$ cat src/rtl/alu_pkg.sv
`default_nettype none
// ============================================================================
// Module      : alu_pkg
// Description : Shared opcode encodings, FSM state encodings and operand
//               typedefs for the handshaked sequential ALU.
// Revision    : 1.0 - initial release
// ============================================================================
package alu_pkg;

    // Opcode width used by the default configuration of alu_seq
    localparam int ALU_OP_W = 4;

    typedef logic [ALU_OP_W-1:0] op_t;

    // Opcode encodings; anything not listed here executes as SUB
    localparam int OP_ADD = 0;
    localparam int OP_SUB = 1;
    localparam int OP_MUL = 2;
    localparam int OP_AND = 3;
    localparam int OP_OR  = 4;
    localparam int OP_XOR = 5;
    localparam int OP_SLT = 6;
    localparam int OP_SLL = 7;
    localparam int OP_SRL = 8;

    // Handshake FSM states
    typedef enum logic [0:0] {
        IDLE     = 1'b0,
        MUL_BUSY = 1'b1
    } state_e;

    localparam logic [0:0] ST_IDLE     = 1'b0;
    localparam logic [0:0] ST_MUL_BUSY = 1'b1;

endpackage : alu_pkg
`default_nettype wire

$ cat src/rtl/alu_mul_iter.sv
`default_nettype none
// ============================================================================
// Module      : alu_mul_iter
// Description : Iterative shift-add unsigned multiplier. Retires MUL_BPC
//               multiplier bits per cycle; o_done pulses combinationally on
//               the final iteration with the full 2*WIDTH product on
//               o_product, so the consumer can capture it on that edge.
// Revision    : 1.0 - initial release
// ============================================================================
module alu_mul_iter #(
    parameter int WIDTH   = 32,
    parameter int MUL_BPC = 1
) (
    input  logic                 clk,
    input  logic                 rst,
    input  logic                 i_start,
    input  logic [WIDTH-1:0]     i_a,
    input  logic [WIDTH-1:0]     i_b,
    output logic                 o_done,
    output logic [2*WIDTH-1:0]   o_product
);

    localparam int ITER  = WIDTH / MUL_BPC;
    localparam int CNT_W = $clog2(ITER + 1);

    logic [2*WIDTH-1:0] r_mcand;
    logic [WIDTH-1:0]   r_mplier;
    logic [2*WIDTH-1:0] r_acc;
    logic [CNT_W-1:0]   r_cnt;
    logic               r_busy;

    logic [2*WIDTH-1:0] w_partial;
    logic [2*WIDTH-1:0] w_acc_next;
    logic               w_last;

    // Partial product for the MUL_BPC low multiplier bits of this iteration
    always_comb begin
        w_partial = '0;
        for (int j = 0; j < MUL_BPC; j++) begin
            if (r_mplier[j]) begin
                w_partial = w_partial + (r_mcand << j);
            end
        end
    end

    assign w_acc_next = r_acc + w_partial;
    assign w_last     = (r_cnt == CNT_W'(ITER - 1));
    assign o_done     = r_busy & w_last;
    assign o_product  = w_acc_next;

    // Operand latch on start, then one shift-add step per cycle while busy
    always_ff @(posedge clk or posedge rst) begin
        if (rst) begin
            r_mcand  <= '0;
            r_mplier <= '0;
            r_acc    <= '0;
            r_cnt    <= '0;
            r_busy   <= 1'b0;
        end else if (i_start) begin
            r_mcand  <= {{WIDTH{1'b0}}, i_a};
            r_mplier <= i_b;
            r_acc    <= '0;
            r_cnt    <= '0;
            r_busy   <= 1'b1;
        end else if (r_busy) begin
            r_acc    <= w_acc_next;
            r_mcand  <= r_mcand << MUL_BPC;
            r_mplier <= r_mplier >> MUL_BPC;
            r_cnt    <= r_cnt + 1'b1;
            if (w_last) begin
                r_busy <= 1'b0;
            end
        end
    end

endmodule : alu_mul_iter
`default_nettype wire

$ cat src/rtl/alu_seq.sv
`default_nettype none
// ============================================================================
// Module      : alu_seq
// Description : Handshaked ALU. Single-cycle datapath for all ops except MUL,
//               which runs on alu_mul_iter. Result and flags sit in an output
//               register that is held while the consumer stalls.
// Revision    : 1.0 - initial release
// ============================================================================
module alu_seq
    import alu_pkg::*;
#(
    parameter int WIDTH   = 32,
    parameter int OP_W    = 4,
    parameter int MUL_BPC = 1
) (
    input  logic               clk,
    input  logic               rst,
    input  logic               in_valid,
    output logic               in_ready,
    input  logic [OP_W-1:0]    control,
    input  logic [WIDTH-1:0]   oper1,
    input  logic [WIDTH-1:0]   oper2,
    output logic               out_valid,
    input  logic               out_ready,
    output logic [WIDTH-1:0]   result,
    output logic               zero,
    output logic               negative,
    output logic               carry,
    output logic               overflow,
    output logic               busy
);

    localparam int SH_W = $clog2(WIDTH);
    localparam int MSB  = WIDTH - 1;

    logic [0:0]         r_state;
    logic               r_out_valid;
    logic [WIDTH-1:0]   r_result;
    logic               r_zero;
    logic               r_negative;
    logic               r_carry;
    logic               r_overflow;

    logic               w_accept;
    logic               w_is_mul;
    logic               w_mul_start;
    logic               w_mul_done;
    logic [2*WIDTH-1:0] w_mul_prod;
    logic [WIDTH:0]     w_add;
    logic [WIDTH-1:0]   w_sub;
    logic [SH_W-1:0]    w_shamt;
    logic [WIDTH-1:0]   w_res;
    logic               w_carry;
    logic               w_ovf;
    logic [WIDTH-1:0]   w_load_res;
    logic               w_load_carry;
    logic               w_load_ovf;

    assign in_ready    = (r_state == ST_IDLE) && (!r_out_valid || out_ready);
    assign w_accept    = in_valid && in_ready;
    assign w_is_mul    = (control == OP_W'(OP_MUL));
    assign w_mul_start = w_accept && w_is_mul;

    assign w_add   = {1'b0, oper1} + {1'b0, oper2};
    assign w_sub   = oper1 - oper2;
    assign w_shamt = oper2[SH_W-1:0];

    alu_mul_iter #(
        .WIDTH   (WIDTH),
        .MUL_BPC (MUL_BPC)
    ) u_mul (
        .clk       (clk),
        .rst       (rst),
        .i_start   (w_mul_start),
        .i_a       (oper1),
        .i_b       (oper2),
        .o_done    (w_mul_done),
        .o_product (w_mul_prod)
    );

    // Single-cycle datapath; unlisted opcodes fall through to SUB
    always_comb begin
        w_res   = '0;
        w_carry = 1'b0;
        w_ovf   = 1'b0;
        case (control)
            OP_W'(OP_ADD): begin
                w_res   = w_add[WIDTH-1:0];
                w_carry = w_add[WIDTH];
                w_ovf   = (oper1[MSB] == oper2[MSB]) && (w_add[MSB] != oper1[MSB]);
            end
            OP_W'(OP_MUL): w_res = '0;
            OP_W'(OP_AND): w_res = oper1 & oper2;
            OP_W'(OP_OR):  w_res = oper1 | oper2;
            OP_W'(OP_XOR): w_res = oper1 ^ oper2;
            OP_W'(OP_SLT): w_res = {{(WIDTH-1){1'b0}}, ($signed(oper1) < $signed(oper2))};
            OP_W'(OP_SLL): w_res = oper1 << w_shamt;
            OP_W'(OP_SRL): w_res = oper1 >> w_shamt;
            default: begin
                w_res   = w_sub;
                w_carry = (oper1 < oper2);
                w_ovf   = (oper1[MSB] != oper2[MSB]) && (w_sub[MSB] != oper1[MSB]);
            end
        endcase
    end

    // Value to be loaded into the output register this edge, from either source
    always_comb begin
        w_load_res   = w_res;
        w_load_carry = w_carry;
        w_load_ovf   = w_ovf;
        if (w_mul_done) begin
            w_load_res   = w_mul_prod[WIDTH-1:0];
            w_load_carry = 1'b0;
            w_load_ovf   = |w_mul_prod[2*WIDTH-1:WIDTH];
        end
    end

    // Handshake FSM and output register; flags come from the value being loaded
    always_ff @(posedge clk or posedge rst) begin
        if (rst) begin
            r_state     <= ST_IDLE;
            r_out_valid <= 1'b0;
            r_result    <= '0;
            r_zero      <= 1'b0;
            r_negative  <= 1'b0;
            r_carry     <= 1'b0;
            r_overflow  <= 1'b0;
        end else begin
            case (r_state)
                ST_IDLE: begin
                    if (w_accept) begin
                        if (w_is_mul) begin
                            r_state     <= ST_MUL_BUSY;
                            r_out_valid <= 1'b0;
                        end else begin
                            r_out_valid <= 1'b1;
                            r_result    <= w_load_res;
                            r_zero      <= ~|w_load_res;
                            r_negative  <= w_load_res[MSB];
                            r_carry     <= w_load_carry;
                            r_overflow  <= w_load_ovf;
                        end
                    end else if (r_out_valid && out_ready) begin
                        r_out_valid <= 1'b0;
                    end
                end
                default: begin
                    if (w_mul_done) begin
                        r_state     <= ST_IDLE;
                        r_out_valid <= 1'b1;
                        r_result    <= w_load_res;
                        r_zero      <= ~|w_load_res;
                        r_negative  <= w_load_res[MSB];
                        r_carry     <= w_load_carry;
                        r_overflow  <= w_load_ovf;
                    end
                end
            endcase
        end
    end

    assign out_valid = r_out_valid;
    assign result    = r_result;
    assign zero      = r_zero;
    assign negative  = r_negative;
    assign carry     = r_carry;
    assign overflow  = r_overflow;
    assign busy      = (r_state == ST_MUL_BUSY);

endmodule : alu_seq
`default_nettype wire

$ cat config.mk
export PLATFORM = ihp-sg13g2
export DESIGN_NAME = alu_seq
export DESIGN_NICKNAME = d
export VERILOG_FILES = /design/src/rtl/alu_pkg.sv /design/src/rtl/alu_mul_iter.sv /design/src/rtl/alu_seq.sv
export SDC_FILE = /design/constraint.sdc
export NUM_CORES = 1
export LEC_CHECK = 0
export ABC_AREA = 1
export BUFFER_PORTS_ARGS = -buffer_cell sg13g2_buf_2
export CAP_MARGIN = 5
export CORE_ASPECT_RATIO = 0.9
export CORE_MARGIN = 22
export CORE_UTILIZATION = 45
export DETAILED_ROUTE_END_ITERATION = 16
export GPL_ROUTABILITY_DRIVEN = 0
export MAX_ROUTING_LAYER = Metal4
export PLACE_DENSITY_LB_ADDON = 0.05
export SKIP_CTS_REPAIR_TIMING = 1
export SYNTH_ARGS = -nofsm -noshare
export SYNTH_HDL_FRONTEND = slang
export SYNTH_HIERARCHICAL = 1
export SYNTH_SLANG_ARGS = --single-unit
$ cat constraint.sdc
create_clock -name clk -period 11.7 [get_ports clk]
set_input_delay 2.34 -clock clk [delete_from_list [all_inputs] [get_ports clk]]
set_output_delay 2.34 -clock clk [all_outputs]
set_load 0.01 [all_outputs]
==> out/summary.txt, run 1 <==
Levels on crit path - 35
Initial antenna violation count - 0
Post-DP HPWL - 80,200 um
Worst-Margin Slew - 664 ps
H-tree Lvls - 2
I/O Pins - 111
Crit start category - input port
Placed insts - 3,121
Max-fanout violation count - 0
Synth area leaders - dfrbpq_1, a21oi_1, nand2_1
Tmin final - 6420 ps
Die W - 333 um
Slew headroom - 73.5%
Critical Path Start - control[0]
Largest net degree at the start of global routing - 9
Hold depth - 2
FF-to-FF path depth - 50
Multi-input logic area - 20,000 sq um
Outcome - complete, no violations
Die H - 304 um
First-pass GRT wire length - 144,000 um
Via count - 20,300
Area share of the largest cell type after synthesis - 29.5%
Routed vias/inst - 6.42
Root buffer cell - buf_16
Fin. max-slew vios - 0
CP endpoint kind - flop
Max clock buf depth - 3
Post-synth top area cell - dfrbpq_1
Crit path largest cell delay - 390 ps
Cell family with most CP delay - simple AND/OR/NAND/NOR gates
Setup violations, final - 0
Diodes inserted - 0
DRT iter0 DRCs - 1,294
CTS buffer count - 31
Total power - 2.99 mW
PortBufs - 110
DR pass1 iterations - 5
FF/Latch Area - 9990 sq um
Crit Path Max Fanout - 8
Post-route cell area - 36,500 sq um
Buf+Inv Stages, Crit Path - 3
GR Overflow Total - 0
Fillers - 4,774
Commonest non-fill, non-tap cell in the layout - inv_1
Peak VDD IR - 3.93 mV
CORE AREA - 74,200 sq um
CTS tree - done
Routed WL - 95,800 um
CP Class - in2reg
Leak - 2460 nW
Synth unique cells - 35
WP data arrival - 6570 ps
Initial Utilization - 45.6%
Worst r2r src - u_mul/r_mplier[0]
Cell repeated most along the worst path - nand2_1
All-Layer GR Usage - 16.7%
Final non-filler cell total - 3,156
Wire per inst - 30.4 um
Skew-Pair Late Insertion Delay - 270 ps
Most frequent cells in the layout - inv_1, nand2_1, a21oi_1
Fmax - 0.156 GHz
Die area - 101,000 sq um
Fraction of layout cells with a size suffix above 1 - 11.0%
Min-delay src - u_mul/r_cnt[3]
Clock sinks - 204
Tcrit/Tclk final - 54.9%
TNS Setup - 0 ps
Syn. warnings - 4
Pwr/cell area - 81.9 nW/um^2
Clock-pin slew on the worst setup and hold paths - 30 ps
Flops & latches, synth - 204
Mapped Cells - 2,958
Max cap viols - 0
Tapcells - 0
Final Hold Viols - 0
CP required - 11,850 ps
Net count after synthesis - 3,030
Crit-path slowest cell - nor2_1
DRT antenna net count - 0
Sequential fraction of the synthesis area - 29.5%
Min-Delay Path Class - reg2reg
RSZ-0062 raised after global routing - no
Mapped Area - 33,800 sq um
Vias in the first global route - 20,600
Smallest hold slack - 285 ps
Mapped Avg Cell Area - 11.4 sq um
Setup Skew - 12.0 ps
FP Rows - 68
Final #Nets - 3,226
Dpl cell area - 35,000 sq um
DRC - 0
Area delta synth->final - 8.00%
kinds of logic (layout without fill, tap and decap cells):
family | count (synthesis) | after routing | share of synthesized area, %
buffers and inverters | 616 | 814 | 11.4
muxes | 46 | 46 | 2.47
AOI/OAI and AO/OA | 761 | 761 | 21.6
and+or+nand+nor | 1253 | 1253 | 31.6
DFF | 204 | 204 | 29.5
xor gates and xnor gates | 78 | 78 | 3.35
layer usage:
metal | vias up | wire, um | track usage (%) | part of all wire [%]
Metal5 | - | 0 | - | 0
Metal4 | 0 | 3870 | 0.117 | 4.0
Metal3 | 597 | 49200 | 22.5 | 51
Metal2 | 9458 | 42800 | 26.1 | 45
Metal1 | 10200 | - | - | -
stage by stage:
stage,worst slack [ps],utilization (%)
after floorplan,6220,-
after global placement,5260,47.2
after detailed placement,5250,47.2
after CTS,5540,49.3
after global routing,5040,49.3
final,5280,49.3
worst register-to-register path: cells and delay by family (launching register included):
kind / cells / stage delay (ps)
compound gates: 1 / 80
buf+inv: 4 / 500
flops: 1 / 340
simple gates: 45 / 3390
cells in the mapped netlist, drive strengths merged:
library cell	instances
nand2	559
nor2	280
nor3	77
nand3	153
xnor2	72
and3	10
dfrbpq	204
inv	448
nor2b	10
xor2	6
nand3b	5
a22oi	69
o21ai	311
nor4	13
a21oi	337
mux2	46
nand4	25
nand2b	88
and2	32
buf	168
a221oi	31
or4	1
a21o	13
sequential cells by signal, summed over array words and instances (netlist names):
name	count
result	32
busy	1
carry	1
overflow	1
u_mul/r_acc	64
out_valid	1
u_mul/r_mcand	64
u_mul/r_busy	1
u_mul/r_cnt	6
zero	1
u_mul/r_mplier	32
where the power goes:
group | switching, mW | total [mW] | internal (mW)
combinational | 0.642 | 0.951 | 0.309
sequential | 0.103 | 1.40 | 1.29
clock | 0.225 | 0.643 | 0.417
area by class of cell:
type | count | area share [%]
sequential | 204 | 27.3
multi-input combinational | 2138 | 54.7
clock buffer | 34 | 4.16
timing repair buffer | 331 | 7.12
clock inverter | 1 | 0.0149
inverter | 448 | 6.70
path summary, 6_finish.rpt:
kind                                    to  slack (ps)
max reg2reg                       overflow        7260
min in group asynchronous  u_mul/r_acc[24]        2440
min reg2reg                 u_mul/r_cnt[3]         290
max in group asynchronous  u_mul/r_acc[42]        8030
max                                   zero        5280
min                         u_mul/r_cnt[3]         290
Note: power is estimated with default switching activity, not from simulation.
==> inputs of run 2 (changes only) <==
Settings changed: ABC_AREA 1 to 0.
Clock period 11.7 ns to 6 ns, I/O delays scaled along.
==> out/summary.txt, run 2 <==
Fin. max-slew vios - 0
Initial antenna violation count - 0
I/O Pins - 111
Pwr/cell area - 163 nW/um^2
Initial Utilization - 45.3%
Dominant cell by count in the synthesized netlist - nand2_1
Area delta synth->final - 2.91%
Post-synth top area cell - dfrbpq_1
WP data arrival - 4730 ps
Commonest non-fill, non-tap cell in the layout - nand2_1
Wire per inst - 34.7 um
Post-DP HPWL - 111,000 um
Tapcells - 0
Slew headroom - 69.2%
Max clock buf depth - 3
Die area - 130,000 sq um
Min-delay src - u_mul/r_mplier[31]
Clock sinks - 204
Total power - 7.55 mW
Flops & latches, synth - 204
CTS buffer count - 31
Crit path largest cell delay - 270 ps
CP endpoint kind - flop
Diodes inserted - 0
Tmin final - 4580 ps
Crit-path slowest cell - nand4_1
Core Util, Final - 46.6%
Die H - 344 um
Max cap viols - 0
Mapped Area - 45,100 sq um
Max-fanout violation count - 0
Top post-synthesis cells by count - nand2_1, o21ai_1, nor2_1
Synth area leaders - dfrbpq_1, o21ai_1, nand2_1
DR WL Metal4 - 7950 um
Outcome - complete, no violations
Worst r2r src - u_mul/r_mplier[0]
Sequential fraction of the synthesis area - 22.1%
Min-Delay Path Class - reg2reg
Vias in the first global route - 27,000
Metal3 routed WL - 64,700 um
Clock-pin slew on the worst setup and hold paths - 30 ps
Synth unique cells - 41
Skew-Pair Late Insertion Delay - 270 ps
Hold depth - 2
Minimum setup slack among reg-to-reg paths - 1630 ps
Crit start category - input port
DRC - 0
Hold Path End - u_mul/r_mplier[31]
Setup Skew - 11.2 ps
Mapped Cells - 3,798
All-Layer GR Usage - 18.2%
Largest regs - u_mul/r_acc: 64 flops, u_mul/r_mcand: 64 flops
Peak VDD IR - 8.40 mV
DRT iter0 DRCs - 2,187
CP required - 6150 ps
Smallest hold slack - 299 ps
Sequence of cells on the critical path - buf_2 -> buf_1 -> buf_1 -> buf_1 -> buf_1 -> mux2_1 -> mux2_1 -> mux2_1 -> mux2_1 -> a221oi_1 -> o21ai_1 -> o21ai_1 -> nand4_1 -> or4_1 -> a221oi_1 -> nand4_1 -> nor4_2 -> nand4_1 -> nor4_2 -> a21o_1
Mapped Avg Cell Area - 11.9 sq um
Die W - 378 um
R2R Path End - overflow
Area share of the largest cell type after synthesis - 22.1%
Tcrit/Tclk final - 76.3%
Wire length on Metal2 - 62,000 um
FF-to-FF path depth - 24
Largest net degree at the start of global routing - 9
Leak - 3470 nW
First-pass GRT wire length - 199,000 um
Fmax - 0.219 GHz
PortBufs - 110
DR pass1 iterations - 5
Final #Nets - 3,954
TNS Setup - 0 ps
Syn. warnings - 4
Most frequent cells in the layout - nand2_1, o21ai_1, buf_1
Fraction of layout cells with a size suffix above 1 - 4.40%
H-tree Lvls - 2
Setup violations, final - 0
Root buffer cell - buf_16
Via count - 27,500
Crit Path Max Fanout - 8
Net count after synthesis - 3,870
Routed WL - 135,000 um
Post-route cell area - 46,500 sq um
CTS tree - done
Final Hold Viols - 0
CP Class - in2reg
RSZ-0062 raised after global routing - no
GR Overflow Total - 0
DRT antenna net count - 0
Dpl cell area - 44,900 sq um
Top FF cell, synth - dfrbpq_1
Routed vias/inst - 7.09
CORE AREA - 99,600 sq um
FP Rows - 79
Worst-Margin Slew - 771 ps
==> run 2: layout make-up <==
class | count | area [sq um]
flip-flops and latches | 204 | 9990
repair buffers | 531 | 4050
clock buffers | 33 | 1500
fillers | 6424 | 53200
multi-input cells | 2997 | 30300
inverters | 117 | 642
clock inverters | 1 | 10.9
==> run 2: layer usage <==
layer,GRT usage (%),part of all wire (%)
Metal3,22.6,48
Metal4,0.727,5.9
Metal5,-,0
Metal2,30.0,46
==> run 2: metrics by stage <==
stage                     setup WS, ps  instances
after global placement            1370       3849
final                             1420       3883
after detailed placement          1250       3849
after CTS                         1570       3883
after floorplan                   1750       3798
after global routing              1180       3883
==> run 2: power breakdown <==
group          switching (mW)  internal [mW]  total, mW
clock network           0.459          0.802       1.26
registers               0.431           2.63       3.06
logic                    1.98           1.25       3.23
total                    2.87           4.68       7.55
==> run 2: worst max-delay path by stage <==
stage                                  from             end  slack, ps  cells after the start
after global routing      u_mul/r_mplier[0]        overflow       1180                     24
after global placement             oper2[0]            zero       1370                     20
final                              oper2[0]            zero       1420                     20
after detailed placement           oper2[0]            zero       1250                     20
after floorplan                         rst  u_mul/r_acc[0]       1750                      1
after CTS                          oper2[0]            zero       1570                     20
==> run 2: kinds of logic after synthesis <==
| logic type | count (synthesis) | share of synthesized area [%] |
|---|---|---|
| AND/OR/NAND/NOR | 1605 | 30.3 |
| multiplexers | 164 | 7.65 |
| XOR/XNOR | 209 | 6.72 |
| AO/OA/AOI/OAI | 1019 | 22.4 |
| buffers and inverters | 597 | 10.8 |
| flip-flops | 204 | 22.1 |
==> run 2: critical path: cells and delay by family <==
| kind | cells | cell delay [ps] |
|---|---|---|
| mux | 4 | 680 |
| buf+inv | 5 | 1060 |
| compound gates | 5 | 690 |
| simple gates | 6 | 1080 |
==> inputs of run 3 (changes only) <==
Clock period 6 ns to 4.4 ns, I/O delays scaled along.
==> out/summary.txt, run 3 (synthesis results as in run 2) <==
Fmax - 0.256 GHz
I/O Pins - 111
Crit start category - input port
DR WL Metal4 - 8290 um
CP endpoint kind - flop
GR Overflow Total - 0
WP data arrival - 4050 ps
FF-to-FF path depth - 20
Wire length on Metal2 - 63,300 um
FP Rows - 79
H-tree Lvls - 2
Diodes inserted - 0
Dpl ws - 280 ps
Tapcells - 0
Buf+Inv Stages, Crit Path - 4
Most frequent cells in the layout - nand2_1, o21ai_1, buf_1
Min-Delay Path Class - reg2reg
Tmin final - 3900 ps
Setup Skew - 6.13 ps
Smallest hold slack - 281 ps
Leak - 3450 nW
Peak VDD IR - 13.8 mV
DRC - 0
Minimum setup slack among reg-to-reg paths - 570 ps
PortBufs - 110
DRT antenna net count - 0
Worst-Margin Slew - 862 ps
Via count - 27,900
Tcrit/Tclk final - 88.6%
CP required - 4550 ps
CTS buffer count - 31
TNS Setup - 0 ps
R2R Path End - overflow
Area delta synth->final - 3.42%
Routed vias/inst - 7.15
Largest net degree at the start of global routing - 9
Fin worst setup slack - 500 ps
CORE AREA - 99,600 sq um
CTS tree - done
Clock sinks - 204
Crit Path Max Fanout - 8
Clock-pin slew on the worst setup and hold paths - 30 ps
RSZ-0062 raised after global routing - no
Hold depth - 2
Largest regs - u_mul/r_acc: 64 flops, u_mul/r_mcand: 64 flops
Wire per inst - 35.3 um
Vias in the first global route - 27,300
Commonest non-fill, non-tap cell in the layout - nand2_1
All-Layer GR Usage - 18.6%
Metal3 routed WL - 66,000 um
First-pass GRT wire length - 203,000 um
Min-delay src - result[23]
Sequence of cells on the critical path - buf_2 -> buf_2 -> buf_1 -> buf_1 -> mux2_1 -> a22oi_1 -> nand2_1 -> a22oi_1 -> and4_1 -> a22oi_1 -> nor3_1 -> nand4_1 -> or4_1 -> a221oi_1 -> nand4_1 -> nor4_2 -> nand4_1 -> nor4_2 -> a21o_1
Initial antenna violation count - 0
Fin. max-slew vios - 0
Worst r2r src - u_mul/r_mplier[0]
Crit path largest cell delay - 300 ps
Dpl cell area - 45,200 sq um
CP Class - in2reg
Slew headroom - 65.6%
Die area - 130,000 sq um
Max clock buf depth - 3
Fraction of layout cells with a size suffix above 1 - 4.89%
Max cap viols - 0
Final #Nets - 3,974
Skew-Pair Late Insertion Delay - 270 ps
Crit-path slowest cell - nand4_1
Initial Utilization - 45.3%
Pwr/cell area - 221 nW/um^2
Die W - 378 um
Max-fanout violation count - 0
Post-DP HPWL - 114,000 um
Setup violations, final - 0
DRT iter0 DRCs - 2,041
Cell family with most CP delay - simple AND/OR/NAND/NOR gates
Outcome - complete, no violations
Root buffer cell - buf_16
Hold Path End - result[23]
Post-route cell area - 46,700 sq um
Final Hold Viols - 0
Die H - 344 um
Total power - 10.3 mW
Routed WL - 138,000 um
DR pass1 iterations - 5
## run 3: changes by cell type in the layout (fill, tap and decap cells not counted)
| cell | before | now |
|---|---|---|
| buf_8 | 0 | 3 |
| buf_4 | 0 | 1 |
| buf_2 | 110 | 126 |
## run 3: area by class of cell
class | instances | area [sq um]
multi-input cells | 2997 | 30300
clock buffers | 33 | 1500
flip-flops and latches | 204 | 9990
repair buffers | 551 | 4280
fillers | 6424 | 52900
inverters | 117 | 642
clock inverters | 1 | 10.9
## run 3: metrics by stage
stage	util, %	cells
6_report	46.9	3903
5_1_grt	46.9	3903
4_1_cts	46.9	3903
3_5_place_dp	45.3	3869
3_3_place_gp	45.3	3869
2_1_floorplan	-	3798
## run 3: worst register-to-register path, stage by stage, from the launching register on
cell and delay, ps:
dfrbpq_1 320, buf_8 160, buf_1 170, o21ai_1 70
nand3_1 60, nand3_1 320, a21oi_1 140, a221oi_1 140
o21ai_1 360, a21o_1 230, a21oi_1 90, nor3_1 280
or2_1 160, nand2b_1 90, nand2_1 70, xor2_1 120
nor4_1 400, nand4_1 190, nor2_1 130, a21oi_1 100
a21o_1 130
## run 3: how the worst max path moves through the flow
stage,from,endpoint,slack [ps],cells after the start
floorplan,rst,u_mul/r_acc[0],470,1
global placement,oper2[0],zero,330,19
detailed placement,oper2[0],zero,280,19
CTS,u_mul/r_mplier[0],overflow,500,22
global route,u_mul/r_mplier[0],overflow,150,22
finish,oper2[0],zero,500,19
## run 3: metal layers
metal	part of all wire, %	vias up	track usage (%)
Metal2	46	13400	31.0
Metal3	48	1143	23.0
Metal5	0	-	-
Metal4	6.0	0	0.554
Metal1	-	13400	-
## run 3: report_power, final
part	total (mW)	switching, mW	internal (mW)
sequential	4.13	0.548	3.58
combinational	4.48	2.76	1.72
clock	1.72	0.619	1.09
